**config.mk**
```make
export PLATFORM = asap7
export DESIGN_NAME = snake_key_decoder_flat
export DESIGN_NICKNAME = d
export VERILOG_FILES = /design/src/rtl/snake_key_decoder_if.sv /design/src/rtl/snake_key_decoder.sv /design/src/flat_wrapper.sv
export SDC_FILE = /design/constraint.sdc
export NUM_CORES = 1
export LEC_CHECK = 0
export BUFFER_PORTS_ARGS = -buffer_cell BUFx2_ASAP7_75t_R
export CAP_MARGIN = 25
export CORE_MARGIN = 1
export CORE_UTILIZATION = 55
export CORNER = BC
export CTS_BUF_LIST = BUFx8_ASAP7_75t_R BUFx16f_ASAP7_75t_R
export DETAILED_ROUTE_END_ITERATION = 10
export MAX_ROUTING_LAYER = M5
export PLACE_DENSITY = 0.77
export SLEW_MARGIN = 0
export SYNTH_ARGS = -nofsm -noshare
export SYNTH_HDL_FRONTEND = slang
export SYNTH_SLANG_ARGS = --single-unit
```
**constraint.sdc**
```tcl
# times in ps, capacitances in fF
create_clock -name clk -period 280 [get_ports clk]
set_input_delay 14 -clock clk [delete_from_list [all_inputs] [get_ports clk]]
set_output_delay 14 -clock clk [all_outputs]
set_load 0.5 [all_outputs]
```
**src/rtl/snake_key_decoder_if.sv**
```systemverilog
// -----------------------------------------------------------------------------
// snake_key_decoder_if
// Bundles the scan-code input and the outputs of the snake key decoder.
//   scan_code    [7:0]  received scan-code byte
//   scan_valid          one-cycle strobe, one byte per high cycle
//   dir_ready           game logic accepts the FIFO head
//   dir_valid           direction FIFO not empty
//   dir          [1:0]  FIFO head (00 up, 01 down, 10 left, 11 right), 00 when empty
//   pause_toggle        one-cycle pulse on a fresh Space make
//   restart             one-cycle pulse on a fresh Esc make
//   overflow            sticky: a command was dropped because the FIFO was full
//   keys_held    [3:0]  {right,left,down,up} direction keys currently held
// master: the side feeding bytes and draining commands; slave: the decoder.
// -----------------------------------------------------------------------------
interface snake_key_decoder_if;
  logic [7:0] scan_code;
  logic       scan_valid;
  logic       dir_ready;
  logic       dir_valid;
  logic [1:0] dir;
  logic       pause_toggle;
  logic       restart;
  logic       overflow;
  logic [3:0] keys_held;

  modport master (
    output scan_code, scan_valid, dir_ready,
    input  dir_valid, dir, pause_toggle, restart, overflow, keys_held
  );

  modport slave (
    input  scan_code, scan_valid, dir_ready,
    output dir_valid, dir, pause_toggle, restart, overflow, keys_held
  );
endinterface

```
**src/rtl/snake_key_decoder.sv**
```systemverilog
// -----------------------------------------------------------------------------
// snake_key_decoder
// Parses PS/2 set-2 make/break/E0 sequences, suppresses typematic repeats and
// turns arrow keys into filtered snake direction commands queued in a FIFO.
// Space and Esc produce pause_toggle / restart pulses.
// Ports:
//   clk      50 MHz system clock
//   reset_n  synchronous reset, active-low
//   bus      snake_key_decoder_if.slave (scan input, command FIFO, status)
// Parameters:
//   FIFO_DEPTH  command FIFO entries (power of 2, >= 2)
//   INIT_DIR    reference direction after reset / restart
// Optional feature: define WASD_KEYS_EN to also accept W/S/A/D (1D/1B/1C/23).
// -----------------------------------------------------------------------------
module snake_key_decoder #(
  parameter int unsigned FIFO_DEPTH = 4,
  parameter logic [1:0]  INIT_DIR   = 2'b11
) (
  input logic               clk,
  input logic               reset_n,
  snake_key_decoder_if.slave bus
);

  localparam int PTR_W = $clog2(FIFO_DEPTH);
  localparam int CNT_W = PTR_W + 1;

  // Key slots: 0..3 arrows (up,down,left,right), 4 Space, 5 Esc, 6..9 WASD.
  localparam int K_SPACE = 4;
  localparam int K_ESC   = 5;
`ifdef WASD_KEYS_EN
  localparam int W_BASE  = 6;
  localparam int NKEYS   = 10;
`else
  localparam int NKEYS   = 6;
`endif

  typedef enum logic [1:0] {IDLE, EXT, BRK, EXT_BRK} parse_state_t;

  parse_state_t state, state_next;
  logic         key_make, key_break, key_ext;
  logic [NKEYS-1:0] key_sel, held, fresh_sel;
  logic         cand_valid;
  logic [1:0]   cand_dir;
  logic [1:0]   last_dir;
  logic         restart_hit, accept, push, pop, empty, full;
  logic [1:0]   mem [FIFO_DEPTH];
  logic [PTR_W-1:0] rd_ptr, wr_ptr;
  logic [CNT_W-1:0] count;
  logic         pause_q, restart_q, overflow_q;

  // ---------------- parser FSM: state register ----------------
  // NOTE: sequential state is always assigned with <= so every flop samples
  // pre-edge values regardless of process ordering.
  always_ff @(posedge clk) begin
    if (!reset_n) state <= IDLE;
    else          state <= state_next;
  end

  // ---------------- parser FSM: next state ----------------
  // NOTE: every combinational output gets a default before any branch so no
  // path leaves it unassigned and no latch is inferred.
  always_comb begin
    state_next = state;
    if (bus.scan_valid) begin
      unique case (state)
        IDLE: begin
          if (bus.scan_code == 8'hE0)      state_next = EXT;
          else if (bus.scan_code == 8'hF0) state_next = BRK;
        end
        EXT: begin
          if (bus.scan_code == 8'hF0)      state_next = EXT_BRK;
          else if (bus.scan_code != 8'hE0) state_next = IDLE;
        end
        BRK, EXT_BRK: state_next = IDLE;
      endcase
    end
  end

  // ---------------- parser FSM: decoded key events ----------------
  always_comb begin
    key_make  = 1'b0;
    key_break = 1'b0;
    key_ext   = 1'b0;
    if (bus.scan_valid) begin
      unique case (state)
        // E1 (Pause prefix) is swallowed without producing an event.
        IDLE: key_make = !(bus.scan_code inside {8'hE0, 8'hF0, 8'hE1});
        EXT: begin
          key_make = !(bus.scan_code inside {8'hE0, 8'hF0});
          key_ext  = 1'b1;
        end
        BRK: key_break = 1'b1;
        EXT_BRK: begin
          key_break = 1'b1;
          key_ext   = 1'b1;
        end
      endcase
    end
  end

  // ---------------- key map ----------------
  always_comb begin
    key_sel = '0;
    if (key_ext) begin
      case (bus.scan_code)
        8'h75:   key_sel[0] = 1'b1;
        8'h72:   key_sel[1] = 1'b1;
        8'h6B:   key_sel[2] = 1'b1;
        8'h74:   key_sel[3] = 1'b1;
        default: ;
      endcase
    end else begin
      case (bus.scan_code)
        8'h29:   key_sel[K_SPACE] = 1'b1;
        8'h76:   key_sel[K_ESC]   = 1'b1;
`ifdef WASD_KEYS_EN
        8'h1D:   key_sel[W_BASE+0] = 1'b1;
        8'h1B:   key_sel[W_BASE+1] = 1'b1;
        8'h1C:   key_sel[W_BASE+2] = 1'b1;
        8'h23:   key_sel[W_BASE+3] = 1'b1;
`endif
        default: ;
      endcase
    end
  end

  // A make only acts when its key was not already held (typematic filter).
  assign fresh_sel   = key_make ? (key_sel & ~held) : '0;
  assign restart_hit = fresh_sel[K_ESC];

  always_comb begin
    cand_valid = 1'b0;
    cand_dir   = 2'b00;
    for (int i = 0; i < 4; i++) begin
      if (fresh_sel[i]) begin
        cand_valid = 1'b1;
        cand_dir   = 2'(i);
      end
`ifdef WASD_KEYS_EN
      if (fresh_sel[W_BASE+i]) begin
        cand_valid = 1'b1;
        cand_dir   = 2'(i);
      end
`endif
    end
  end

  always_ff @(posedge clk) begin
    if (!reset_n)       held <= '0;
    else if (key_make)  held <= held | key_sel;
    else if (key_break) held <= held & ~key_sel;
  end

  // ---------------- command filter and FIFO ----------------
  assign empty  = (count == '0);
  assign full   = (count == CNT_W'(FIFO_DEPTH));
  assign pop    = !empty && bus.dir_ready;
  // Repeats of the current heading and 180-degree reversals are discarded.
  assign accept = cand_valid && (cand_dir != last_dir) && (cand_dir != (last_dir ^ 2'b01));
  // A full FIFO still takes the push when it is popped on the same edge.
  assign push   = accept && (!full || pop);

  // NOTE: the storage array has no reset; count/pointers alone define which
  // entries are valid, so clearing the data would only cost logic.
  always_ff @(posedge clk) begin
    if (push) mem[wr_ptr] <= cand_dir;
  end

  always_ff @(posedge clk) begin
    if (!reset_n) begin
      rd_ptr     <= '0;
      wr_ptr     <= '0;
      count      <= '0;
      last_dir   <= INIT_DIR;
      overflow_q <= 1'b0;
    end else if (restart_hit) begin
      // Flush wins over any concurrent pop; Esc never carries a direction.
      rd_ptr     <= '0;
      wr_ptr     <= '0;
      count      <= '0;
      last_dir   <= INIT_DIR;
      overflow_q <= 1'b0;
    end else begin
      if (pop)  rd_ptr <= rd_ptr + 1'b1;
      if (push) begin
        wr_ptr   <= wr_ptr + 1'b1;
        last_dir <= cand_dir;
      end
      if (accept && !push) overflow_q <= 1'b1;
      case ({push, pop})
        2'b10:   count <= count + 1'b1;
        2'b01:   count <= count - 1'b1;
        default: ;
      endcase
    end
  end

  always_ff @(posedge clk) begin
    if (!reset_n) begin
      pause_q   <= 1'b0;
      restart_q <= 1'b0;
    end else begin
      pause_q   <= fresh_sel[K_SPACE];
      restart_q <= restart_hit;
    end
  end

  // ---------------- outputs ----------------
  assign bus.dir_valid    = !empty;
  assign bus.dir          = empty ? 2'b00 : mem[rd_ptr];
  assign bus.pause_toggle = pause_q;
  assign bus.restart      = restart_q;
  assign bus.overflow     = overflow_q;
`ifdef WASD_KEYS_EN
  assign bus.keys_held    = held[3:0] | held[W_BASE+3:W_BASE];
`else
  assign bus.keys_held    = held[3:0];
`endif

endmodule

```
**src/flat_wrapper.sv**
```systemverilog
// flat-port wrapper written by rule: the top's interface ports become plain ports
module snake_key_decoder_flat 
#(
  parameter int unsigned FIFO_DEPTH = 4,
  parameter logic [1:0]  INIT_DIR   = 2'b11
)
  (clk, reset_n, bus_scan_code, bus_scan_valid, bus_dir_ready, bus_dir_valid, bus_dir, bus_pause_toggle, bus_restart, bus_overflow, bus_keys_held);
  snake_key_decoder_if bus_i ();
  input logic clk;
  input logic reset_n;
  input wire logic [$bits(bus_i.scan_code)-1:0] bus_scan_code;
  input wire logic [$bits(bus_i.scan_valid)-1:0] bus_scan_valid;
  input wire logic [$bits(bus_i.dir_ready)-1:0] bus_dir_ready;
  output wire logic [$bits(bus_i.dir_valid)-1:0] bus_dir_valid;
  output wire logic [$bits(bus_i.dir)-1:0] bus_dir;
  output wire logic [$bits(bus_i.pause_toggle)-1:0] bus_pause_toggle;
  output wire logic [$bits(bus_i.restart)-1:0] bus_restart;
  output wire logic [$bits(bus_i.overflow)-1:0] bus_overflow;
  output wire logic [$bits(bus_i.keys_held)-1:0] bus_keys_held;
  assign bus_i.scan_code = bus_scan_code;
  assign bus_i.scan_valid = bus_scan_valid;
  assign bus_i.dir_ready = bus_dir_ready;
  assign bus_dir_valid = bus_i.dir_valid;
  assign bus_dir = bus_i.dir;
  assign bus_pause_toggle = bus_i.pause_toggle;
  assign bus_restart = bus_i.restart;
  assign bus_overflow = bus_i.overflow;
  assign bus_keys_held = bus_i.keys_held;
  snake_key_decoder #(.FIFO_DEPTH(FIFO_DEPTH), .INIT_DIR(INIT_DIR)) u_core (.clk(clk), .reset_n(reset_n), .bus(bus_i));
endmodule
```
# Yosys cells after proc, flatten, opt, wreduce, memory -nomap -nowiden
# Memory sizes are Yosys's and may differ from the RTL's. A register that Yosys moved wholly into a read port is not among the register bits.
# Cells that the tools add are included.
[totals]
reg_bits = 20
ram_bits = 8
inputBits = 12
output_inout_bits = 10
wordCells = 98
mem_count = 1
[classes]
addsub = 4
n_eq_ne = 20
muxes = 35
bitwise = 7
reduce_logical = 22
[memory_table]
columns = ["name", "words", "word_bits", "rd", "rd_clocked_by_memory_dff", "wr", "line", "source"]
rows = [
  ["u_core.mem", 4, 2, 1, 1, 1, "snake_key_decoder.sv:46", "logic [1:0] mem [FIFO_DEPTH];"],
]
[ops]
columns = ["cell", "n"]
rows = [
  ["$eq 8x7->1 const B", 5],
  ["$eq 8x8->1 const B", 3],
  ["$mux 2", 10],
  ["$mux 1", 18],
  ["$mux 6", 3],
  ["$and 6x6->6", 2],
  ["$not 6->6", 2],
  ["$eq 8x6->1 const B", 1],
  ["$ne 8x8->1 const B", 1],
  ["$eq 2x2->1 const B", 3],
  ["$ne 3x1->1 const B", 2],
  ["$or 6x6->6", 1],
  ["$pmux 2 s3", 1],
  ["$pmux 3 s2", 1],
  ["$reduce_bool 2->1", 3],
  ["$reduce_or 2->1", 3],
  ["$logic_and 1x1->1", 5],
  ["$logic_not 1->1", 5],
  ["$add 2x1->2 const B", 2],
  ["$eq 2x1->1 const B", 2],
  ["$mux 4", 1],
  ["$ne 2x2->1", 2],
  ["$add 3x1->3 const B", 1],
  ["$eq 3x3->1 const B", 1],
  ["other kinds (9)", 10],
]

# Longest topological paths before layout
# Gate-level depths: netlist of run 1.
[logic_depth]
ltp_word = 16
depth_mapped = 9
depth_no_buf = 7

# Least setup slack after synthesis of run 1
# Ideal clock, no wire load.
[synth_timing]
path_kind = "reg-to-reg"
start = "register u_core.state[0]"
end = "memory u_core.mem[3][0]"
setup_time_ps = 14.5
arrival_ps = 214.5
required_ps = 265.5
path_slack_ps = 51.0
path_stages_with_launch = 8
n_path_buf = 1
period_less_slack_ps = 229.0
path_cell_list = "DFFHQNx1 OR4x1 OR5x1 AO32x1 BUFx6f OR3x2 OR4x1 OAI21x1"
[synth_via]
elab_chain_cells = 16
elab_cells_between_ends = 25
cone_classes = "eq/ne (4); mux (15); bitwise (1); reduce/logical (5)"
[synth_rtl]
columns = ["item", "line", "source"]
rows = [
  ["from (decl)", "snake_key_decoder.sv:39", "parse_state_t state, state_next;"],
  ["from (signal assigned)", "snake_key_decoder.sv:56", "else state <= state_next;"],
  ["$eq 2x1->1 / $eq 2x2->1 (equally long branches)", "snake_key_decoder.sv:85", "unique case (state)"],
  ["$reduce_or 2->1 (no source line)", "n/a", ""],
  ["$mux 1", "snake_key_decoder.sv:85", ""],
  ["$mux 1", "snake_key_decoder.sv:84", "if (bus.scan_valid) begin"],
  ["$mux 4", "snake_key_decoder.sv:104", "if (key_ext) begin"],
  ["$and 6x6->6", "snake_key_decoder.sv:128", "assign fresh_sel = key_make ? (key_sel & ~held) : '0;"],
  ["$mux 6 *", "snake_key_decoder.sv:128", ""],
  ["$mux 1", "snake_key_decoder.sv:135", "if (fresh_sel[i]) begin"],
  ["$mux 2 / $mux 1 (equally long branches) (2 in series)", "snake_key_decoder.sv:135", ""],
  ["$ne 2x2->1 / $mux 1 (equally long branches)", "snake_key_decoder.sv:159, snake_key_decoder.sv:135", ""],
  ["$logic_and 1x1->1 (2 in series)", "snake_key_decoder.sv:159", "assign accept = cand_valid && (cand_dir != last_dir) && (cand_dir != (last_dir ^ 2'b01));"],
  ["$logic_and 1x1->1", "snake_key_decoder.sv:161", "assign push = accept && (!full || pop);"],
  ["$mux 1", "snake_key_decoder.sv:166", "if (push) mem[wr_ptr] <= cand_dir;"],
  ["$mux 1 (implied by the code)", "snake_key_decoder.sv:166", ""],
  ["to (decl)", "snake_key_decoder.sv:46", ""],
]
# Mark *: on every way between the ends. The rest lies on a longest branch, timed or not.

# Final worst setup path of run 1
[layout_timing]
start = "register u_core.state[0]"
end = "memory u_core.mem[0][0]"
# The elaborated chain is that of the path after synthesis.

==> results.cfg, run 1 <==
[placed_design]
portBuffers = 21
hpwl_um = 336
finalWeightedCongestion = 0.608
post-place-cells = 264

[synth]
yosysWarnings = 1
netlist_area_um2 = 24.5
synth_area_leaders = DFFHQNx1 (35%), INVx1 (5.2%), OAI21x1 (4.8%)
yosysUniqueCellTypes = 27
synthCells = 206
seq_area_frac_synth_pct = 34.5
avgSynthCellArea_um2 = 0.119
synth.top_cell.area_share_pct = 34.5
synth-seq-cells = 29
syn-num-nets = 218
synth_top_area_cell = DFFHQNx1

[setup_path]
cp_max_fo = 10
cp_num_buf_inv = 0
crit_type = register to register
critical_path.cell_chain = OR4x1, OR5x1, AO32x1, OR3x2, OR4x1, OAI21x1
max_stage_delay_ps = 46
cpMaxStageDelayCell = AO32x1
ff2ff_path_depth = 6
critical-path-top-delay-family = simple AND/OR/NAND/NOR gates
path_common_cell = OR4x1
critical_path_depth = 6
crit_required_ps = 305
endpoint = u_core.mem[0][0]
reg2reg_to = u_core.mem[0][0]
start_kind = register
rr_startpoint = u_core.state[0]
r2r_slack_ps = 30
startpoint = u_core.state[0]
cp-end-kind = register
arrival_ps = 275

[finish]
drive_gt1_share_pct = 30.9
fillers = 246
multi_input_area_um2 = 13.6
insertedDiodeCount = 0
fin_util_pct = 63.9
area_growth_pct = 12.4
final_common_cell = INVx1
finalNonFillerCells = 271
final_cell_mix = INVx1 (30), DFFHQNx1 (29), BUFx2 (21)
layout.nets = 235
ff_latch_area_um2 = 8.46

[sta]
setup_violations = 0
timing.final.crit_period_ps = 250
period_share_pct = 89.2
worst_slew_pin_slew_ps = 87.3
fmax_ghz = 4.00
rsz0062_at_grt = no
maxSlewHeadroom_pct = 72.7
hold_viol_final = 0
slew_violations = 0
setup_tns_ps = 0
finClkSkew_ps = 1.48

[floorplan]
core_region_area_um2 = 43.0
ios = 22
die_h_um = 8.67
num_rows = 24
die-area_um2 = 75.2
start_util_pct = 56.9
fp.dieW_um = 8.67

[drt]
detail-route-antenna-nets = 0
drc_errors = 0
vias = 1819
drt_iter0_drc = 21
viasPerCell = 6.71
dr.pass1.iters = 2
wl_per_cell_um = 1.56
drt-total-wl_um = 423

[cts]
cts_setup_buffers = 0
clock_path_buffers = 2
cts_tree = done
root_buffer = BUFx8
htree_levels = 2
cts_num_sinks = 29
worstSkewPairLatency_ps = 35
clk_pin_slew_worst_paths_ps = 10
cts_buffers = 5
post_cts_resized = 0
ctsHoldBuffers = 0

[min_path]
hp-class = input pin to register

[global_routing]
grt_pass1_wl_um = 719
grt_pass1_vias = 1697
grt_use_total_pct = 9.41
grt_overflow = 0
grt_max_degree = 14

[pwr]
p_per_area_nw_per_um2 = 19100
irDropWorstVdd_mv = 3.46
leakagePower_nw = 17.6

[status]
outcome = complete, no violations

[run]
maxCapViolCount = 0
[cells by family after synthesis]
kind of cell	share of synthesized area, %
XOR/XNOR	1.97
flip-flops	34.5
AO/OA/AOI/OAI	20.0
buffers and inverters	9.95
AND/OR/NAND/NOR	33.6
[routing by layer]
layer | vias up | GRT usage (%) | routed length [um]
M5 | 0 | 2.88 | 13
M3 | 97 | 15.8 | 225
M7 | - | - | 0
M2 | 958 | 14.3 | 156
M1 | 747 | - | -
M4 | 17 | 1.89 | 28
M6 | 0 | - | 0
[worst reg2reg max path, stage delays in order (launching register included)]
cell	delay, ps
DFFHQNx1	44
OR4x1	31
OR5x1	38
AO32x1	47
OR3x2	41
OR4x1	33
OAI21x1	7
[report_power, final]
group          switching [W]  internal (W)
registers          0.0000145      0.000186
clock network      0.0000545     0.0000973
logic              0.0000773     0.0000952
[sequential cells by signal, indices dropped and copies added (netlist names), named ones only]
signal / count
u_core.count: 3
u_core.rd_ptr: 2
u_core.wr_ptr: 2
u_core.mem: 8
u_core.last_dir: 1
u_core.bus.overflow: 1
u_core.bus.restart: 1
u_core.held: 6
u_core.state: 2
u_core.bus.pause_toggle: 1
[area by class of cell]
type | count | area share (%)
clock buffers | 6 | 3.82
clock inverters | 1 | 0.159
inverters | 31 | 5.25
multi-input cells | 135 | 49.4
flip-flops and latches | 29 | 30.7
well taps | 48 | 5.09
repair buffers | 21 | 5.56
[synth_stat cells, drive strengths merged]
| cell | count |
|---|---|
| AOI21 | 7 |
| XNOR2 | 3 |
| BUF | 11 |
| OR4 | 13 |
| NOR2 | 13 |
| OA21 | 11 |
| INV | 31 |
| OR5 | 5 |
| AND3 | 13 |
| NAND2 | 11 |
| AND2 | 13 |
| DFFHQN | 29 |
| AO21 | 12 |
| OAI21 | 10 |
| AND5 | 4 |
| OR3 | 7 |
| OA211 | 5 |
| NOR3 | 1 |
| AO32 | 1 |
| AND4 | 6 |
[worst min-delay path by stage]
stage                startpoint                      end  slack, ps  depth (start not counted)
6_report                reset_n  u_core.bus.pause_toggle        0.5                          2
3_5_place_dp   u_core.mem[3][0]         u_core.mem[3][0]         35                          1
3_3_place_gp   u_core.mem[3][1]         u_core.mem[3][1]         35                          1
5_1_grt                 reset_n           u_core.held[5]          1                          2
4_1_cts                 reset_n          u_core.state[0]        0.8                          2
2_1_floorplan    bus_scan_valid          u_core.state[1]         24                          2
[per-stage QoR]
stage | area, um^2 | hold WS [ps] | power (W) | setup WS (ps)
after detailed placement | 26.4 | 35.4 | 0.000378 | 30.1
after global placement | 26.4 | 34.9 | 0.000376 | 32.7
final | 27.5 | 0.546 | 0.000525 | 30.2
after global routing | 27.5 | 1.40 | 0.000541 | 25.4
after CTS | 27.5 | 0.759 | 0.000527 | 33.0
after floorplan | 24.5 | 24.3 | 0.000346 | 51.0
Power figures use the tool's default switching activity.
==> run 2: changes to the inputs <==
- CORE_MARGIN: 1 -> not set
- clock period: 280 -> 240 ps (I/O delays scaled with it)
==> results.cfg, run 2 (same netlist as run 1, synthesis figures left out) <==
[floorplan]
die-area_um2 = 75.2
fp.dieW_um = 8.67
core_region_area_um2 = 43.0
die_h_um = 8.67
num_rows = 24
ios = 22
start_util_pct = 56.9

[cts]
htree_levels = 2
cts_num_sinks = 29
clk_pin_slew_worst_paths_ps = 10
cts_tree = done
clock_path_buffers = 2
worstSkewPairLatency_ps = 35
cts_buffers = 5
post_cts_resized = 0
root_buffer = BUFx8

[pwr]
p_total_w = 0.000641
leakagePower_nw = 19.1
irDropWorstVdd_mv = 4.15
p_per_area_nw_per_um2 = 22300

[global_routing]
grt_pass1_vias = 1829
grt_overflow = 0
grt_pass1_wl_um = 779
grt_max_degree = 10
grt_use_total_pct = 10.3

[sta]
maxSlewHeadroom_pct = 83.4
finClkSkew_ps = 1.47
hold_viol_final = 0
fmax_ghz = 4.25
rsz0062_at_grt = no
period_share_pct = 98.1
slew_violations = 0
final.setup.worst_slack_ps = 4.50
worst_slew_pin_slew_ps = 53.0
setup_violations = 0
setup_tns_ps = 0
timing.final.crit_period_ps = 235

[min_path]
min_path_cells = 3
hold_start = bus_scan_code[4]
hp-class = input pin to register
hold_end = u_core.state[1]

[drt]
wl_per_cell_um = 1.59
vias = 1832
dr.pass1.iters = 3
viasPerCell = 6.45
drc_errors = 0
detail-route-antenna-nets = 0
drt-total-wl_um = 452
drt_iter0_drc = 52

[setup_path]
reg2reg_to = u_core.count[2]
crit_type = register to register
r2r_slack_ps = 5
cp-end-kind = register
crit_required_ps = 271
start_kind = register
cp_max_fo = 5
ff2ff_path_depth = 7
arrival_ps = 267
rr_startpoint = u_core.state[0]

[finish]
regMostFlops = u_core.mem
insertedDiodeCount = 0
area_growth_pct = 17.6
fillers = 243
multi_input_area_um2 = 13.6
largest_reg_flops = 8
drive_gt1_share_pct = 35.2
fin_util_pct = 66.9
layout.nets = 247
ff_latch_area_um2 = 8.46
final_cell_mix = INVx1 (29), DFFHQNx1 (29), BUFx2 (22)
largestRegisters = u_core.mem (8), u_core.held (6), u_core.count (3)

[placed_design]
place_ws_ps = 0.687
portBuffers = 21
hpwl_um = 364
finalWeightedCongestion = 0.625

[run]
maxCapViolCount = 0

[status]
outcome = complete, no violations
==> run 2: cell types whose count changed in the layout (fill, tap and decap cells not counted), sizes merged <==
cell	delta
BUF	+13
==> run 2: report_power, final <==
group          internal (W)  switching (W)  total [W]
clock              0.000132      0.0000694   0.000202
sequential         0.000217      0.0000175   0.000234
combinational      0.000114      0.0000911   0.000205
==> run 2: what timing repair did <==
| action | CTS | global route |
|---|---|---|
| endpoints found under the setup margin | 0 | 1 |
| endpoints found under the hold margin | 5 | 0 |
| hold buffers | 1 | 0 |
| setup buffers | 0 | 2 |
==> run 2: area by class of cell <==
| cell class | instances | share of cell area (%) |
|---|---|---|
| well taps | 48 | 4.86 |
| flip-flops and latches | 29 | 29.4 |
| clock buffers | 7 | 4.25 |
| multi-input cells | 135 | 47.2 |
| clock inverters | 1 | 0.203 |
| inverters | 31 | 5.01 |
| repair buffers | 33 | 9.11 |
==> run 2: worst max-delay path, cell delays in order (launching register included) <==
cell	delay (ps)
DFFHQNx1	43
OR4x1	30
OR5x1	36
AO32x1	31
BUFx3	20
OR5x1	38
AND3x1	16
OA21x2	16
==> run 2: how the worst max path moves through the flow <==
stage,startpoint,slack (ps),end,cells after the start
finish,u_core.state[0],5,u_core.count[2],7
global route,u_core.state[0],1,u_core.count[2],7
CTS,u_core.state[0],3,u_core.count[2],7
detailed placement,bus_scan_code[3],0.7,u_core.count[2],9
global placement,u_core.state[0],4,u_core.count[2],7
floorplan,u_core.state[0],11,u_core.mem[3][0],7
==> run 2: stage by stage <==
step / area [um^2] / cells / hold WS, ps
6_report: 28.8 / 284 / 8.22
3_3_place_gp: 27.3 / 273 / 35.2
3_5_place_dp: 27.3 / 273 / 36.0
4_1_cts: 28.6 / 282 / 8.12
5_1_grt: 28.8 / 284 / 8.29
2_1_floorplan: 24.5 / 206 / 22.3
==> run 2: routing by layer <==
metal | routed length, um | global-route usage [%] | up-vias
M1 | - | - | 772
M2 | 164 | 15.1 | 946
M3 | 243 | 17.4 | 92
M4 | 26 | 2.43 | 22
M5 | 17 | 3.17 | 0
M6 | 0 | - | 0
M7 | 0 | - | -
==> run 3: changes to the inputs <==
- ABC_AREA: not set -> 1
==> results.cfg, run 3 <==
[cts]
cts_buffers = 5
cts_num_sinks = 29
root_buffer = BUFx8
post_cts_resized = 0
clk_pin_slew_worst_paths_ps = 11
cts_tree = done
htree_levels = 2
worstSkewPairLatency_ps = 35
clock_path_buffers = 2

[setup_path]
path_common_cell = NOR2x1
max_stage_delay_ps = 44
cp_max_fo = 5
start_kind = register
critical-path-top-delay-family = simple AND/OR/NAND/NOR gates
cp-end-kind = register
arrival_ps = 259
cp_num_buf_inv = 1
critical_path.cell_chain = NOR2x1, AND3x4, AND2x2, INVx1, NOR3x1, OAI21x1, AOI21x1, NAND2x2, NOR2x2, NOR2x1, AO21x2
crit_type = register to register
cpMaxStageDelayCell = DFFHQNx1
crit_required_ps = 267

[synth]
synthFlopType = DFFHQNx1
netlist_area_um2 = 27.3
syn-num-nets = 242
synth_area_leaders = DFFHQNx1 (31%), NOR2x1 (9.3%), AO21x1 (7.1%)
synth-seq-cells = 29
yosysUniqueCellTypes = 23
synth_most_common_cell = INVx1
yosysWarnings = 1
synth_common_cells = INVx1 (40), DFFHQNx1 (29), NOR2x1 (29), AO21x1 (22), AND2x2 (14)
synth_top_area_cell = DFFHQNx1
synth.top_cell.area_share_pct = 31.0
avgSynthCellArea_um2 = 0.119
synthCells = 230
seq_area_frac_synth_pct = 31.0
synthArstFlopShare_pct = 0

[sta]
period_share_pct = 96.5
finClkSkew_ps = 1.36
timing.final.crit_period_ps = 232
hold_viol_final = 0
maxSlewHeadroom_pct = 84.8
fmax_ghz = 4.32
worst_slew_pin_slew_ps = 48.5
setup_violations = 0
slew_violations = 0
final.setup.worst_slack_ps = 8.50

[floorplan]
ios = 22
die-area_um2 = 81.7
core_region_area_um2 = 47.0
start_util_pct = 58.0
fp.dieW_um = 9.04
die_h_um = 9.04
num_rows = 25

[drt]
dr.pass1.iters = 3
vias = 1797
drc_errors = 0
viasPerCell = 5.67
drt-total-wl_um = 405
drt_iter0_drc = 49
wl_per_cell_um = 1.28
detail-route-antenna-nets = 0

[finish]
area_growth_pct = 18.5
finalNonFillerCells = 317
fillers = 274
drive_gt1_share_pct = 34.1
largest_reg_flops = 8
final_cell_mix = INVx1 (40), NOR2x1 (29), DFFHQNx1 (29), AO21x1 (22), BUFx2 (22)
regMostFlops = u_core.mem
insertedDiodeCount = 0
largestRegisters = u_core.mem (8), u_core.held (6), u_core.count (3)
layout.nets = 278
fin_util_pct = 68.7
final_common_cell = INVx1

[pwr]
irDropWorstVdd_mv = 4.29
p_per_area_nw_per_um2 = 18700
leakagePower_nw = 21.7

[placed_design]
hpwl_um = 343
finalWeightedCongestion = 0.551
place_ws_ps = -0.603
portBuffers = 21
post-place-cells = 305

[global_routing]
grt_pass1_wl_um = 713
grt_overflow = 0
grt_use_total_pct = 9.25
grt_pass1_vias = 1722
grt_max_degree = 11

[run]
maxCapViolCount = 0

[min_path]
hp-class = input pin to register

[status]
outcome = complete, no violations
-- run 3: changes by cell type after synthesis, sizes merged, moves of 6 or more --
cell / change
AND4: -6
AO21: +14
INV: +12
NAND2: +8
NAND3: +8
NOR2: +22
OR3: -7
OR4: -13
-- run 3: cell type report --
type	count	area [um^2]	share of cell area, %
inverter	43	1.92	5.96
clock buffer	7	1.22	3.79
tap	50	1.46	4.51
multi-input combinational	152	16.4	50.9
sequential	29	8.46	26.2
timing repair buffer	35	2.74	8.48
clock inverter	1	0.0583	0.181
-- run 3: tightest hold or removal path: stages --
cell and delay, ps:
BUFx2 10, BUFx2 20, OA21x2 15
-- run 3: power by group --
| group | total, W | internal [W] | switching [W] |
|---|---|---|---|
| sequential | 0.000224 | 0.000210 | 0.0000140 |
| clock | 0.000201 | 0.000132 | 0.0000684 |
| combinational | 0.000178 | 0.0000771 | 0.000101 |
| total | 0.000603 | 0.000420 | 0.000183 |
-- run 3: final timing paths --
path                                 startpoint                 endpoint  slack (ps)  cells after the start
worst max-delay path            u_core.state[0]         u_core.mem[0][1]           8                     11
worst min-delay path                    reset_n          u_core.state[1]          11                      3
worst max register to register  u_core.state[0]         u_core.mem[0][1]           8                     11
worst min register to register   u_core.held[4]  u_core.bus.pause_toggle          40                      1
-- run 3: routing by layer --
layer	share of wire (%)	wire length [um]	up-vias	track usage, %
M2	40	161	940	14.9
M4	4.9	20	14	1.98
M1	-	-	794	-
M5	3.7	15	0	3.16
M7	0	0	-	-
M6	0	0	0	-
M3	51	207	49	14.5
-- run 3: through the flow --
step | setup TNS (ps) | hold WS (ps) | instance area, um^2 | total power, W
detailed placement | -2.02 | 37.1 | 30.7 | 0.000408
global placement | 0 | 37.1 | 30.7 | 0.000407
CTS | 0 | 11.4 | 32.0 | 0.000606
finish | 0 | 11.2 | 32.3 | 0.000603
global route | -0.528 | 11.7 | 32.3 | 0.000623
floorplan | 0 | 32.9 | 27.3 | 0.000369
-- run 3: cells by family (layout without fill, tap and decap cells) --
kind of cell	Yosys count	count (layout)	share of synthesized area, %
compound gates	54	54	20.2
xor+xnor	1	1	0.588
flops	29	29	31.0
simple gates	97	97	39.6
buf+inv	49	86	8.66
-- run 3: what timing repair did --
item / CTS / global route
setup buffers: 0 / 3
endpoints found under the hold margin: 2 / 0
endpoints found under the setup margin: 0 / 6
hold buffers: 1 / 0
